===== src/rtl/prco_pkg.sv =====
// Shared PRCO core constants: datapath widths, fetch FSM encodings and PC helpers.
package prco_pkg;

  localparam int unsigned INSTR_W = 16;
  localparam int unsigned ADDR_W  = 16;

  typedef enum logic [2:0] {
    S_IDLE  = 3'd0,
    S_ISSUE = 3'd1,
    S_WAIT  = 3'd2,
    S_HOLD  = 3'd3,
    S_HALT  = 3'd4
  } fetch_state_t;

  // Sequential successor; wraps to word 0 after the last valid memory word.
  function automatic logic [ADDR_W-1:0] pc_increment(
    input logic [ADDR_W-1:0] pc,
    input logic [ADDR_W-1:0] last
  );
    if (pc == last) begin
      return {ADDR_W{1'b0}};
    end else begin
      return pc + {{(ADDR_W-1){1'b0}}, 1'b1};
    end
  endfunction

endpackage


===== src/rtl/prco_pc_next.sv =====
// PC successor selection at retire: branch target taken verbatim, otherwise wrapping increment.
module prco_pc_next
  import prco_pkg::*;
#(
  parameter logic [ADDR_W-1:0] P_LMEM_DEPTH = 16'd255
) (
  input  logic [ADDR_W-1:0] pc,
  input  logic              branch_en,
  input  logic [ADDR_W-1:0] branch_addr,
  output logic [ADDR_W-1:0] pc_next
);

  // Out-of-range branch targets pass through; only the increment path wraps.
  always_comb begin
    if (branch_en) begin
      pc_next = branch_addr;
    end else begin
      pc_next = pc_increment(pc, P_LMEM_DEPTH);
    end
  end

endmodule


===== src/rtl/prco_fetch.sv =====
// PRCO fetch stage: owns the PC, issues single outstanding memory fetches and holds the word for decode.
module prco_fetch
  import prco_pkg::*;
#(
  parameter logic [ADDR_W-1:0] P_RESET_PC   = 16'h0000,
  parameter logic [ADDR_W-1:0] P_LMEM_DEPTH = 16'd255,
  parameter int unsigned       P_TIMEOUT    = 8
) (
  input  logic               i_clk,
  input  logic               i_reset,
  input  logic               i_run,
  input  logic               i_halt,
  input  logic               i_ce_wb,
  input  logic               i_branch_en,
  input  logic [ADDR_W-1:0]  i_branch_addr,
  input  logic               i_ce_dec,
  input  logic [INSTR_W-1:0] i_mem_douta,
  output logic               q_ce_fetch,
  output logic [ADDR_W-1:0]  q_mem_addr,
  output logic [ADDR_W-1:0]  q_pc,
  output logic [INSTR_W-1:0] q_instr,
  output logic               q_instr_valid,
  output logic               q_halted,
  output logic               q_fault
);

  localparam int unsigned    CNT_W        = $clog2(P_TIMEOUT + 1);
  localparam logic [CNT_W-1:0] TIMEOUT_LAST = CNT_W'(P_TIMEOUT - 1);

  fetch_state_t      state, state_nxt;
  logic [ADDR_W-1:0] pc, pc_nxt, pc_retire;
  logic [CNT_W-1:0]  cnt, cnt_nxt;
  logic              capture, timeout;

  prco_pc_next #(
    .P_LMEM_DEPTH (P_LMEM_DEPTH)
  ) u_pc_next (
    .pc          (pc),
    .branch_en   (i_branch_en),
    .branch_addr (i_branch_addr),
    .pc_next     (pc_retire)
  );

  // Next-state, PC update and wait-counter logic.
  always_comb begin
    state_nxt = state;
    pc_nxt    = pc;
    cnt_nxt   = cnt;
    capture   = 1'b0;
    timeout   = 1'b0;
    case (state)
      S_IDLE: begin
        if (i_run) begin
          state_nxt = S_ISSUE;
        end else begin
          state_nxt = S_IDLE;
        end
      end
      S_ISSUE: begin
        cnt_nxt   = {CNT_W{1'b0}};
        state_nxt = S_WAIT;
      end
      S_WAIT: begin
        if (i_ce_dec) begin
          capture   = 1'b1;
          state_nxt = S_HOLD;
        end else if (cnt == TIMEOUT_LAST) begin
          // No response in time: flag it and retry the same address.
          timeout   = 1'b1;
          cnt_nxt   = cnt + CNT_W'(1);
          state_nxt = S_ISSUE;
        end else begin
          cnt_nxt   = cnt + CNT_W'(1);
        end
      end
      S_HOLD: begin
        if (i_ce_wb) begin
          pc_nxt = pc_retire;
          if (i_halt) begin
            state_nxt = S_HALT;
          end else if (!i_run) begin
            state_nxt = S_IDLE;
          end else begin
            state_nxt = S_ISSUE;
          end
        end else begin
          state_nxt = S_HOLD;
        end
      end
      S_HALT: begin
        state_nxt = S_HALT;
      end
      default: begin
        state_nxt = S_IDLE;
      end
    endcase
  end

  // State and registered outputs; fetch strobe is high exactly while in S_ISSUE.
  always_ff @(posedge i_clk or negedge i_reset) begin
    if (!i_reset) begin
      state         <= S_IDLE;
      pc            <= P_RESET_PC;
      cnt           <= {CNT_W{1'b0}};
      q_ce_fetch    <= 1'b0;
      q_mem_addr    <= P_RESET_PC;
      q_pc          <= P_RESET_PC;
      q_instr       <= {INSTR_W{1'b0}};
      q_instr_valid <= 1'b0;
      q_halted      <= 1'b0;
      q_fault       <= 1'b0;
    end else begin
      state         <= state_nxt;
      pc            <= pc_nxt;
      cnt           <= cnt_nxt;
      q_ce_fetch    <= (state_nxt == S_ISSUE);
      if (state_nxt == S_ISSUE) begin
        q_mem_addr <= pc_nxt;
      end
      if (capture) begin
        q_instr <= i_mem_douta;
        q_pc    <= pc;
      end
      q_instr_valid <= capture;
      q_halted      <= (state_nxt == S_HALT);
      if (timeout) begin
        q_fault <= 1'b1;
      end
    end
  end

endmodule

===== config.mk =====
export PLATFORM = asap7
export DESIGN_NAME = prco_fetch
export DESIGN_NICKNAME = d
export VERILOG_FILES = /design/src/rtl/prco_pkg.sv /design/src/rtl/prco_pc_next.sv /design/src/rtl/prco_fetch.sv
export SDC_FILE = /design/constraint.sdc
export NUM_CORES = 1
export LEC_CHECK = 0
export BUFFER_PORTS_ARGS = -buffer_cell BUFx2_ASAP7_75t_R
export CORE_ASPECT_RATIO = 2
export CORE_MARGIN = 2.5
export CORE_UTILIZATION = 57
export CORNER = BC
export CTS_BUF_LIST = BUFx2_ASAP7_75t_R BUFx4_ASAP7_75t_R BUFx8_ASAP7_75t_R
export CTS_CLUSTER_DIAMETER = 25
export CTS_CLUSTER_SIZE = 12
export DETAILED_ROUTE_END_ITERATION = 16
export GPL_ROUTABILITY_DRIVEN = 0
export PLACE_DENSITY = 0.91
export SETUP_SLACK_MARGIN = 10.0
export SYNTH_ARGS = -nofsm -noshare
export SYNTH_HDL_FRONTEND = slang
export SYNTH_HIERARCHICAL = 1
export SYNTH_MINIMUM_KEEP_SIZE = 0
export SYNTH_SLANG_ARGS = --single-unit

===== constraint.sdc =====
# times in ps, capacitances in fF
create_clock -name i_clk -period 290 [get_ports i_clk]
set_clock_uncertainty 5 [all_clocks]
set_input_delay 58 -clock i_clk [delete_from_list [all_inputs] [get_ports i_clk]]
set_output_delay 58 -clock i_clk [all_outputs]
set_load 0.5 [all_outputs]

* Yosys cells after proc, flatten, opt, wreduce, memory -nomap -nowiden
Index checks and enable logic that the tools add are counted.
** Cells by class
- Multiplexer cells :: 17
- Add/subtract/negate cells :: 2
- Reductions and logical operators :: 3
- Equal/unequal tests :: 9
** Operators with widths (count)
- $mux W16 :: 4
- $add A16 B1 Y16 const B :: 1
- $eq A16 B8 Y1 const B :: 1
- $pmux W3 S5 :: 1
- $mux W3 :: 4
- $pmux W4 S2 :: 1
- $eq A3 B1 Y1 const B :: 2
- $eq A3 B2 Y1 const B :: 2
- $eq A3 B3 Y1 const B :: 2
- $mux W1 :: 6
- $add A4 B1 Y4 const B :: 1
- $eq A4 B3 Y1 const B :: 1
- $mux W4 :: 1
- $logic_not A3 Y1 :: 1
- $ne A2 B2 Y1 const B :: 1
- $reduce_and A2 Y1 :: 1
- $reduce_bool A2 Y1 :: 1
** Word-level totals
- Word-level logic and storage cells :: 41
- Input bits :: 39
- Bits in registers :: 75
- Output and inout port bits :: 52

* Depth between registers and ports, before layout
Gate-level depths: netlist of run 1.
- Word-level depth :: 5
- Gate-level depth with buffers :: 9
- Depth with buffers taken out :: 8

* By module
Netlist of run 1, hierarchy kept.
** By module, submodules not included
- prco_fetch :: area an instance 49.149 sq um, seq. area each 28.052 sq um, cells each 340, instances 1
- prco_pc_next :: area an instance 7.975 sq um, seq. area each 0.000 sq um, cells each 74, instances 1

* Worst setup path after synthesis of run 1
No wires, ideal clock.
- Path kind :: register to register
- From :: register cnt[0]
- To :: register q_mem_addr[0]
- Arrival time :: 204.1 ps
- Path slack :: 66.3 ps
- Library setup time :: 14.6 ps
- Buffers on the path :: 2
- Period minus slack after synthesis :: 223.7 ps
- Stages on the path, launching flop included :: 8
- Data required time :: 270.4 ps
- Cell sequence :: DFFASRHQNx1 > OR2x2 > OR5x1 > OA211x2 > BUFx6f > NOR2x2 > BUFx6f > AO21x2
** On the way
- Word-level cells in the longest chain between the ends :: 5
** Ends and longest elaborated chain
- start: declaration :: RTL line prco_fetch.sv:32 : logic [CNT_W-1:0] cnt, cnt_nxt;
- start signal: assignment :: RTL line prco_fetch.sv:104 : cnt <= {CNT_W{1'b0}};
- start signal: assignment :: RTL line prco_fetch.sv:115 : cnt <= cnt_nxt;
- $eq A4 B3 Y1 :: RTL line prco_fetch.sv:67 : end else if (cnt == TIMEOUT_LAST) begin
- $mux W3 :: RTL line prco_fetch.sv:67
- $mux W3 :: RTL line prco_fetch.sv:64 : if (i_ce_dec) begin
- $pmux W3 S5 :: RTL line prco_fetch.sv:51 : case (state)
- $eq A3 B1 Y1 :: RTL line prco_fetch.sv:117 : if (state_nxt == S_ISSUE) begin
- end signal: assignment :: RTL line prco_fetch.sv:118 : q_mem_addr <= pc_nxt;
- end: declaration :: RTL line prco_fetch.sv:19 : output logic [ADDR_W-1:0] q_mem_addr,
No other way between the ends.
A chain may end at the register's enable or synchronous reset.

* Worst setup path after layout of run 1
- From :: register pc[0]
- To :: register q_mem_addr[14]
** On the way
- Word-level cells in the longest chain between the ends :: 5
- Elaborated cells between the ends (all ways) :: 6
- Those cells by class :: 1 x add/sub; 1 x eq/ne; 4 x mux
** Ends and longest elaborated chain
- start: declaration :: RTL line prco_fetch.sv:31 : logic [ADDR_W-1:0] pc, pc_nxt, pc_retire;
- start signal: assignment :: RTL line prco_fetch.sv:114 : pc <= pc_nxt;
- $add A16 B1 Y16 / $eq A16 B8 Y1 (equally long branches) :: RTL line prco_pkg.sv:23, prco_pkg.sv:20
- $mux W16 (*) :: RTL line prco_pkg.sv:20 : if (pc == last) begin
- $mux W16 (*) :: RTL line prco_pc_next.sv:15 : if (branch_en) begin
- named net pc_retire[14] :: RTL line prco_fetch.sv:31
- $mux W16 (*) :: RTL line prco_fetch.sv:77 : if (i_ce_wb) begin
- $mux W16 (*) :: RTL line prco_fetch.sv:51
Mark *: on every way through the listed nets, which the timed path passes. The rest lies on a longest branch.

==> summary.md, run 1 <==
| Metric | Value |
|---|---|
| Outcome | completed |
| Skew-Pair Late Insertion Delay | 47 ps |
| Critical path type | reg -> reg |
| Hold depth | 2 |
| Die area | around 230 um^2 |
| Cell variety after synth | 33 |
| H-Tree Depth | 3 |
| Antenna Nets Post-Route | 0 |
| Initial DRC Count | 75 |
| NumNets Final | between 600 and 700 |
| Global route total overflow | 0 |
| Mean number of vias per cell | 5.92 |
| Final hold viol count | 0 |
| Flops & latches, synth | 74 |
| Slew @ Worst Pin | 185 ps |
| CTS Sinks | between 70 and 80 |
| Worst-path fanout max | 12 |
| Iteration count of the initial detailed-routing pass | 4 |
| Core box area | slightly below 100 um^2 |
| RSZ-0062 raised after global routing | no |
| Post-CTS setup buffers | 0 |
| Boundary pin count | 91 |
| Clock Pin Slew Worst Setup and Hold Paths | 17 ps |
| Hpwl dp | 1030 um |
| WP data required | 317 ps |
| Rel. slew slack | 42.1% |
| Initial Util | 59.1% |
| Hold Path Class | in -> reg |
| Clock buffer depth | 2 |
| DRC viols | 0 |
| Vias in the first global route | 3969 |
| Post-CTS Hold Buffers | 0 |
| Detail-routed net length per standard cell | 1.83 um |
| Die Wd | 12.1 um |
| Site row count | 51 |
| Max Slew Vio Count | 0 |
| CP Capture Point | q_mem_addr[14] |
| Crit path DAT | 280 ps |
| Tmin final | 253 ps |
| Syn. warnings | 33 |
| Global-route wire length before repair | 1960 um |
| FF-to-FF End | q_mem_addr[14] |
| CTS tree | done |
| Final Setup Violations | 0 |
| Post-Syn Area per Cell | 0.138 um^2 |
| Power Dens Cells | 30600 nW/um^2 |
| Sequential-to-total area share from yosys stat | around half |
| Max Fclk | 3960 MHz |
| Reg2reg path depth | 8 |
| Clock root buffer | BUFx4 |
| DR vias | 4028 |
| Layout cell share with drive strength beyond 1 | 39.1% |
| Pre-CTS WS | between 40 and 50 ps |
| Crit. End Element | flip-flop |
| Final Cycle Share | 87.1% |
| Port Buffers | 90 |
| R2R Path Start | pc[0] |
| Maximum vdd drop | between 6000 and 7000 uV |
| Crit path launch | pc[0] |
| Total GRT Usage | 6.52% |
| Setup TNS | 0 ps |
| Mapped Area | 57.1 um^2 |
| Synthesis-to-layout area growth | 22.5% |
| # resized after CTS | 0 |
| Mapped Cells | 414 |
| Startpoint types | flip-flop |
| # diodes | 0 |
| Static leakage | 33.9 nW |
| Setup ws final | approximately 37 ps |
| R2R Setup Slk | 37 ps |
| Routed WL | 1250 um |
| Die Ht | 19.2 um |
| Max-Cap Viols | 0 |
| Largest net degree at the start of global routing | 75 |
| Inserted Clock Buffers | 9 |
==> worst min-delay path by stage <==
stage,startpoint,endpoint,slack [ps]
floorplan,q_fault,q_fault,31
global placement,q_fault,q_fault,32
detailed placement,q_fault,q_fault,33
CTS,i_ce_dec,q_fault,12
global route,i_ce_dec,q_fault,10
finish,i_ce_dec,q_fault,13
==> cell type report <==
cell class	count	area (um^2)
Clock buffer	11	1.17
Clock inverter	5	0.350
Fill cell	482	26.7
Inverter	84	3.67
Multi-Input combinational cell	234	23.4
Sequential cell	74	28.1
Tap cell	102	2.97
Tie cell	74	3.24
Timing Repair Buffer	96	7.14
==> cell usage in the layout (no fill, tap or decap), drive strengths merged <==
| cell | n |
|---|---|
| XOR2 | 9 |
| XNOR2 | 3 |
| OR5 | 1 |
| OR2 | 4 |
| AOI21 | 4 |
| OAI21 | 4 |
| AND2 | 29 |
| OR3 | 6 |
| AO32 | 1 |
| NAND2 | 37 |
| OA211 | 1 |
| INV | 89 |
| DFFASRHQN | 74 |
| OR4 | 4 |
| AND5 | 2 |
| NOR2 | 6 |
| AO21 | 55 |
| BUF | 107 |
| AND3 | 6 |
| OA22 | 1 |
| OA21 | 51 |
| TIEHI | 74 |
| AND4 | 10 |
==> worst max-delay path, cell delays in order, from the launching register on <==
cell and delay (ps):
DFFASRHQNx1 47, INVx1 25, AND5x2 43, AND5x1 35
XOR2x2 26, OA21x2 15, NOR2x1 8, AO21x1 22
AOI21x1 9
==> logic make-up (layout without fill, tap and decap cells) <==
logic type | after synthesis | after routing | synth area share, %
compound gates | 117 | 117 | 20.1
xor+xnor | 12 | 12 | 3.47
buf+inv | 105 | 196 | 9.93
flops | 74 | 74 | 49.1
other cells | 1 | 74 | 0.0766
simple gates | 105 | 105 | 17.4
==> sequential cells by signal, summed over array words and instances, names as in the netlist <==
name	flops
pc	16
q_mem_addr	16
q_instr	16
q_halted	1
q_fault	1
q_ce_fetch	1
state	2
cnt	4
q_pc	16
q_instr_valid	1
==> Yosys cell counts <==
cell	number	area share [%]
INVx1	84	6.4
DFFASRHQNx1	74	49
OA21x2	51	9.1
AO21x1	46	7.0
NAND2x1	36	5.5
AND2x2	29	4.4
BUFx2	13	1.7
AO21x2	9	1.6
AND3x1	6	0.92
AND4x2	6	1.2
BUFx6f	6	1.5
NOR2x1	5	0.77
XOR2x2	5	1.4
AND4x1	4	0.71
AOI21x1	4	0.82
OAI21x1	4	0.82
OR2x2	4	0.61
OR3x1	4	0.61
OR4x1	4	0.71
XOR2x1	4	1.2
XNOR2x2	3	0.84
BUFx3	2	0.31
AND5x1	1	0.20
AND5x2	1	0.51
AO32x1	1	0.20
NAND2x2	1	0.26
NOR2x2	1	0.26
OA211x2	1	0.20
OA22x2	1	0.26
OR3x2	1	0.18
OR3x4	1	0.23
OR5x1	1	0.20
TIEHIx1	1	0.077
==> per-layer routing <==
layer | wire length [um] | GRT usage, %
M7 | 0 | 0
M4 | 141 | 3.18
M6 | 0 | 0
M3 | 657 | 14.4
M2 | 383 | 11.5
M5 | 65 | 2.50
==> report_power, final <==
group	total, mW	internal, mW	leakage, nW	switching, mW
Combinational	1.14	0.603	24.0	0.539
Sequential	0.762	0.654	8.81	0.109
Clock	0.234	0.102	1.11	0.133
Total	2.14	1.36	33.9	0.780
==> through the flow <==
| stage | cell area [um^2] | hold slack (ps) | utilization (%) | total power [mW] | instances |
|---|---|---|---|---|---|
| after floorplan | 60.3 | 30.7 | - | 1.69 | 487 |
| after global placement | 68.4 | 32.2 | 70.8 | 1.89 | 664 |
| after detailed placement | 68.4 | 32.9 | 70.8 | 1.92 | 664 |
| after CTS | 70.0 | 11.7 | 72.4 | 2.15 | 680 |
| after global routing | 70.0 | 10.1 | 72.4 | 2.22 | 680 |
| final | 70.0 | 12.9 | 72.4 | 2.14 | 680 |
Power figures use the tool's default switching activity.
==> inputs of run 2 (changes only) <==
CORE_MARGIN = default   (was 2.5)
SKIP_CTS_REPAIR_TIMING = 1   (was default)
==> run 2 against run 1 <==
  * Maximum frequency shrank 0.26%
  * Clock-buffer cell count is 1 lower
  * Non-clock buffer count unchanged
  * Global-route usage increased by 3.0 points
  * Combinational power barely moved
  * Critical endpoint is now q_mem_addr[8]
  * Largest power group unchanged
  * Highest routed layer unchanged
==> summary.md, run 2 (synthesis gave the netlist of run 1 again) <==
| Metric | Value |
|---|---|
| Synthesis-to-layout area growth | 22.7% |
| Slew @ Worst Pin | 101 ps (-83.9 ps) |
| Initial Util | 58.0% (-1.1 points) |
| CTS Sinks | 74 (unchanged) |
| Iteration count of the initial detailed-routing pass | 4 (unchanged) |
| Final Setup Violations | 0 (unchanged) |
| Layout cell share with drive strength beyond 1 | 39.1% (unchanged) |
| Clock root buffer | BUFx4 |
| Final Cycle Share | 87.3% (+0.23 points) |
| Most frequent cells in the layout | BUFx2 (90), INVx1 (84), DFFASRHQNx1 (74), TIEHIx1 (74), OA21x2 (51) |
| Total Power | 2.13 mW (-0.24%) |
| Outcome | completed |
| Max Fclk | 3950 MHz (-0.26%) |
| Maximum vdd drop | 6710 uV (+3.7%) |
| Static leakage | 34.0 nW (+0.33%) |
| Startpoint types | flip-flop |
| Hpwl dp | 824 um (-20%) |
| Skew-Pair Late Insertion Delay | 47 ps (about the same) |
| Commonest non-fill, non-tap cell in the layout | BUFx2 |
| Clock buffer depth | 2 (unchanged) |
| M3 Track Usage GR | 18.5% (+4.1 points) |
| HP Start | i_ce_dec |
| Largest net degree at the start of global routing | 34 (-55%) |
| NumNets Final | 612 (unchanged) |
| Vias in the first global route | 3814 (-3.9%) |
| Pre-CTS WS | 43.4 ps (+1.63 ps) |
| Critical path type | reg -> reg |
| Clock Pin Slew Worst Setup and Hold Paths | 18 ps (about the same) |
| Crit. End Element | flip-flop |
| Setup ws final | 36.7 ps (-0.655 ps) |
| WP data required | 319 ps (about the same) |
| Rel. slew slack | 68.3% (+26 points) |
| Worst-path fanout max | 17 (+5) |
| Crit path DAT | 282 ps (+2 ps) |
| Initial DRC Count | 84 (+12%) |
| H-Tree Depth | 3 (unchanged) |
| Port Buffers | 90 (unchanged) |
| RSZ-0062 raised after global routing | no |
| Max Slew Vio Count | 0 (unchanged) |
| GRT busiest layer | M2 |
| Final hold viol count | 0 (unchanged) |
| CP peak stage delay | 57 ps (+10 ps) |
| Die area | 147 um^2 (-37%) |
| Site row count | 52 (+2.0%) |
| Mean number of vias per cell | 5.90 (-0.42%) |
| Die Wd | 9.08 um (-25%) |
| CTS tree | done |
| Antenna Nets Post-Route | 0 (unchanged) |
| Grt M4 use | 3.37% (+0.18 points) |
| DRC viols | 0 (unchanged) |
| CP max-delay cell | DFFASRHQNx1 |
| Critical path cell sequence | OR2x2 > OR5x1 > OA211x2 > NOR2x2 > AO21x2 |
| Routed WL | 1070 um (-14%) |
| Setup TNS | 0 ps (unchanged) |
| Hold slack final | 12.0 ps (-0.818 ps) |
| Inserted Clock Buffers | 9 (unchanged) |
| Fin util | 71.1% (-1.3 points) |
| Die Ht | 16.2 um (-16%) |
| Hold Path Class | in -> reg |
| Crit path launch | cnt[0] |
| DR vias | 4023 (-0.12%) |
| R2R Path Start | cnt[0] |
| # diodes | 0 (unchanged) |
| Max-Cap Viols | 0 (unchanged) |
| Boundary pin count | 91 (unchanged) |
| Global Route M2 Usage | 21.7% (+10 points) |
| Global-route wire length before repair | 1780 um (-9.0%) |
| Global route total overflow | 0 (unchanged) |
| Tmin final | 253 ps (+0.655 ps) |
| # fillers | 531 (+10%) |
| Core box area | 98.6 um^2 (+2.0%) |
| Detail-routed net length per standard cell | 1.57 um (-15%) |
| Power Dens Cells | 30400 nW/um^2 (-0.40%) |
| Total GRT Usage | 9.55% (+3.0 points) |
==> run 2: cell type report <==
class / instances / area, um^2 / area share [%]
Clock buffer: 10 / 1.09 / 1.56
Clock inverter: 6 / 0.481 / 0.687
Inverter: 84 / 3.67 / 5.24
Multi-Input combinational cell: 234 / 23.4 / 33.3
Sequential cell: 74 / 28.1 / 40.0
Tap cell: 104 / 3.03 / 4.33
Tie cell: 74 / 3.24 / 4.62
Timing Repair Buffer: 96 / 7.14 / 10.2
==> run 2: power by group <==
part	leakage, nW	switching [mW]	total (mW)	internal [mW]
sequential	8.81	0.111	0.763	0.652
clock	1.18	0.143	0.244	0.101
combinational	24.1	0.525	1.13	0.601
total	34.0	0.779	2.13	1.35
==> run 2: path summary, 6_finish.rpt <==
path	cells past startpoint	end	slack (ps)
min in group asynchronous	1	q_pc[2]	13
hold / removal	2	q_fault	12
setup / recovery	5	q_mem_addr[8]	37
hold reg to reg	1	q_fault	33
setup reg to reg	5	q_mem_addr[8]	37
max in group asynchronous	2	cnt[0]	200
==> run 2: metal layers <==
layer / wire [um] / part of all wire [%]
M4: 133 / 12
M2: 356 / 33
M6: 0 / 0
M5: 49 / 4.6
M3: 528 / 49
M7: 0 / 0
==> run 2: stage by stage <==
stage	instance area, um^2	cells
floorplan	60.3	487
global placement	68.5	666
detailed placement	68.5	666
CTS	70.1	682
global route	70.1	682
finish	70.1	682
==> run 2: worst max-delay path: cells and delay by family, from the launching register on <==
family / cells / cell delay, ps
AND/OR/NAND/NOR: 3 / 100
AO/OA/AOI/OAI: 2 / 74
flip-flops: 1 / 57
==> inputs of run 3 (changes only) <==
CORE_ASPECT_RATIO = default   (was 2)
==> run 3 against run 2 <==
  * First-iteration DRC count is 71% higher
  * Non-clock buffer count is the same
  * Sequential share of layout area is 0.65 points higher
  * Clock power is 18% lower
  * Global-route usage shrank 0.18 points
  * Via count grew 2.4%
  * Clock-buffer cell count decreased by 1
  * Worst hold slack got worse by 2.8 ps
  * Sequential cell count unchanged
  * Final area is 1.6% lower
  * Critical path type unchanged
==> summary.md, run 3 (synthesis gave the netlist of run 1 again) <==
| Metric | Value |
|---|---|
| Final Cycle Share | 88.1% (+0.73 points) |
| Iteration count of the initial detailed-routing pass | 4 (unchanged) |
| Hold Path Class | in -> async |
| Max-Cap Viols | 0 (unchanged) |
| Critical path type | reg -> reg |
| Part of the power in the clock network | 9.5% (-2.0 points) |
| CTS tree | done |
| CTS Sinks | 74 (unchanged) |
| Die Wd | 12.0 um (+32%) |
| Sw power | 0.783 mW (+0.57%) |
| Setup TNS | 0 ps (unchanged) |
| Tmin final | 255 ps (+2.12 ps) |
| Initial DRC Count | 144 (+71%) |
| Layout cell share with drive strength beyond 1 | 39.1% (unchanged) |
| Total GRT Usage | 9.38% (-0.18 points) |
| NumNets Final | 612 (unchanged) |
| RSZ-0062 raised after global routing | no |
| H-Tree Depth | 3 (unchanged) |
| Max Slew Vio Count | 0 (unchanged) |
| Clock buffer depth | 2 (unchanged) |
| Worst-path fanout max | 12 (-5) |
| Clock Pin Slew Worst Setup and Hold Paths | 30 ps (+12 ps) |
| Mean number of vias per cell | 6.34 (+7.5%) |
| Die Ht | 12.0 um (-26%) |
| Global Route M2 Usage | 22.9% (+1.2 points) |
| Die area | 144 um^2 (-1.7%) |
| Pint | 1.31 mW (-3.6%) |
| Maximum vdd drop | 8270 uV (+23%) |
| Max Fclk | 3920 MHz (-0.83%) |
| Port Buffers | 90 (unchanged) |
| Site row count | 36 (-31%) |
| Vias in the first global route | 3833 (+0.50%) |
| Boundary pin count | 91 (unchanged) |
| Grt M4 use | 2.93% (-0.43 points) |
| Clock root buffer | BUFx2 |
| Sw Share | 37.5% (+0.99 points) |
| Sequential Power Share | 36.3% (+0.5 points) |
| Commonest non-fill, non-tap cell in the layout | BUFx2 |
| DRC viols | 0 (unchanged) |
| Outcome | completed |
| Global route total overflow | 0 (unchanged) |
| Final hold viol count | 0 (unchanged) |
| Core box area | 96.6 um^2 (-2.0%) |
| M3 Track Usage GR | 17.7% (-0.83 points) |
| Crit path DAT | 284 ps (+2 ps) |
| # fillers | 507 (-4.5%) |
| WP data required | 318 ps (about the same) |
| Most frequent cells in the layout | BUFx2 (99), INVx1 (84), DFFASRHQNx1 (74), TIEHIx1 (74), OA21x2 (51) |
| Hpwl dp | 829 um (+0.57%) |
| DR vias | 4120 (+2.4%) |
| # diodes | 0 (unchanged) |
| Initial Util | 59.1% (+1.2 points) |
| Startpoint types | flip-flop |
| Combinational power share | 54.2% (+1.4 points) |
| Synthesis-to-layout area growth | 20.7% |
| Crit. End Element | flip-flop |
| Hold slack final | 9.20 ps (-2.83 ps) |
| Final Setup Violations | 0 (unchanged) |
| Total Power | 2.09 mW (-2.1%) |
| Inserted Clock Buffers | 9 (unchanged) |
| Skew-Pair Late Insertion Delay | 48 ps (about the same) |
| Detail-routed net length per standard cell | 1.70 um (+8.4%) |
| Largest net degree at the start of global routing | 75 (+120%) |
| GRT busiest layer | M2 |
| Rel. slew slack | 59.0% (-9.3 points) |
| Static leakage | 33.6 nW (-1.4%) |
| Routed WL | 1100 um (+3.3%) |
| Global-route wire length before repair | 1810 um (+1.5%) |
| Power Dens Cells | 30300 nW/um^2 (-0.50%) |
| Slew @ Worst Pin | 131 ps (+29.9 ps) |
| Antenna Nets Post-Route | 0 (unchanged) |
run 3: cell count changes in the layout (fill, tap and decap cells not counted):
cell,before,now
BUFx8,1,0
BUFx4,9,0
INVx2,1,3
CKINVDCx5p33,0,1
INVx4,2,1
BUFx2,90,99
INVx5,1,0
run 3: worst paths after layout:
| check | from | end | slack, ps | depth (start not counted) |
|---|---|---|---|---|
| worst max-delay path | pc[1] | q_mem_addr[14] | 35 | 8 |
| worst min-delay path | i_reset | q_mem_addr[4] | 9 | 2 |
| worst max register to register | pc[1] | q_mem_addr[14] | 35 | 8 |
| worst min register to register | q_fault | q_fault | 33 | 1 |
| max in group asynchronous | i_reset | q_pc[8] | 221 | 2 |
| min in group i_clk | i_ce_dec | q_fault | 10 | 2 |
run 3: worst max-delay path, cell delays in order (launching register included):
cell and delay (ps):
DFFASRHQNx1 49, INVx1 22, AND5x2 45, AND5x1 36, XOR2x2 26, OA21x2 15, NOR2x1 8, AO21x1 22
AOI21x1 9
run 3: area by class of cell:
| class | instances | area [um^2] | share of cell area [%] |
|---|---|---|---|
| clock buffer | 9 | 0.656 | 0.952 |
| sequential | 74 | 28.1 | 40.7 |
| inverter | 84 | 3.67 | 5.33 |
| multi-input combinational | 234 | 23.4 | 33.9 |
| tap | 72 | 2.10 | 3.05 |
| timing repair buffer | 96 | 7.14 | 10.4 |
| tie | 74 | 3.24 | 4.69 |
| clock inverter | 7 | 0.729 | 1.06 |
run 3: power by group through the flow:
stage / clock network (mW) / registers, mW / logic, mW
detailed placement: 0 / 0.771 / 1.13
finish: 0.199 / 0.758 / 1.13
floorplan: 0 / 0.752 / 0.942
global route: 0.211 / 0.769 / 1.18
CTS: 0.199 / 0.759 / 1.13
global placement: 0 / 0.766 / 1.11
run 3: metal layers:
layer | routed length [um] | vias up
M7 | 0 | -
M6 | 0 | 0
M5 | 49 | 0
M4 | 134 | 64
M3 | 522 | 331
M2 | 396 | 2178
M1 | - | 1547
run 3: stage by stage:
step                      area, um^2  util, %  setup slack, ps  instances
after floorplan                 60.3        -             66.3        487
after global placement          67.6     70.0             48.1        634
after detailed placement        67.6     70.0             42.5        634
after CTS                       68.9     71.4             36.8        650
after global routing            68.9     71.4             27.5        650
final                           68.9     71.4             34.6        650
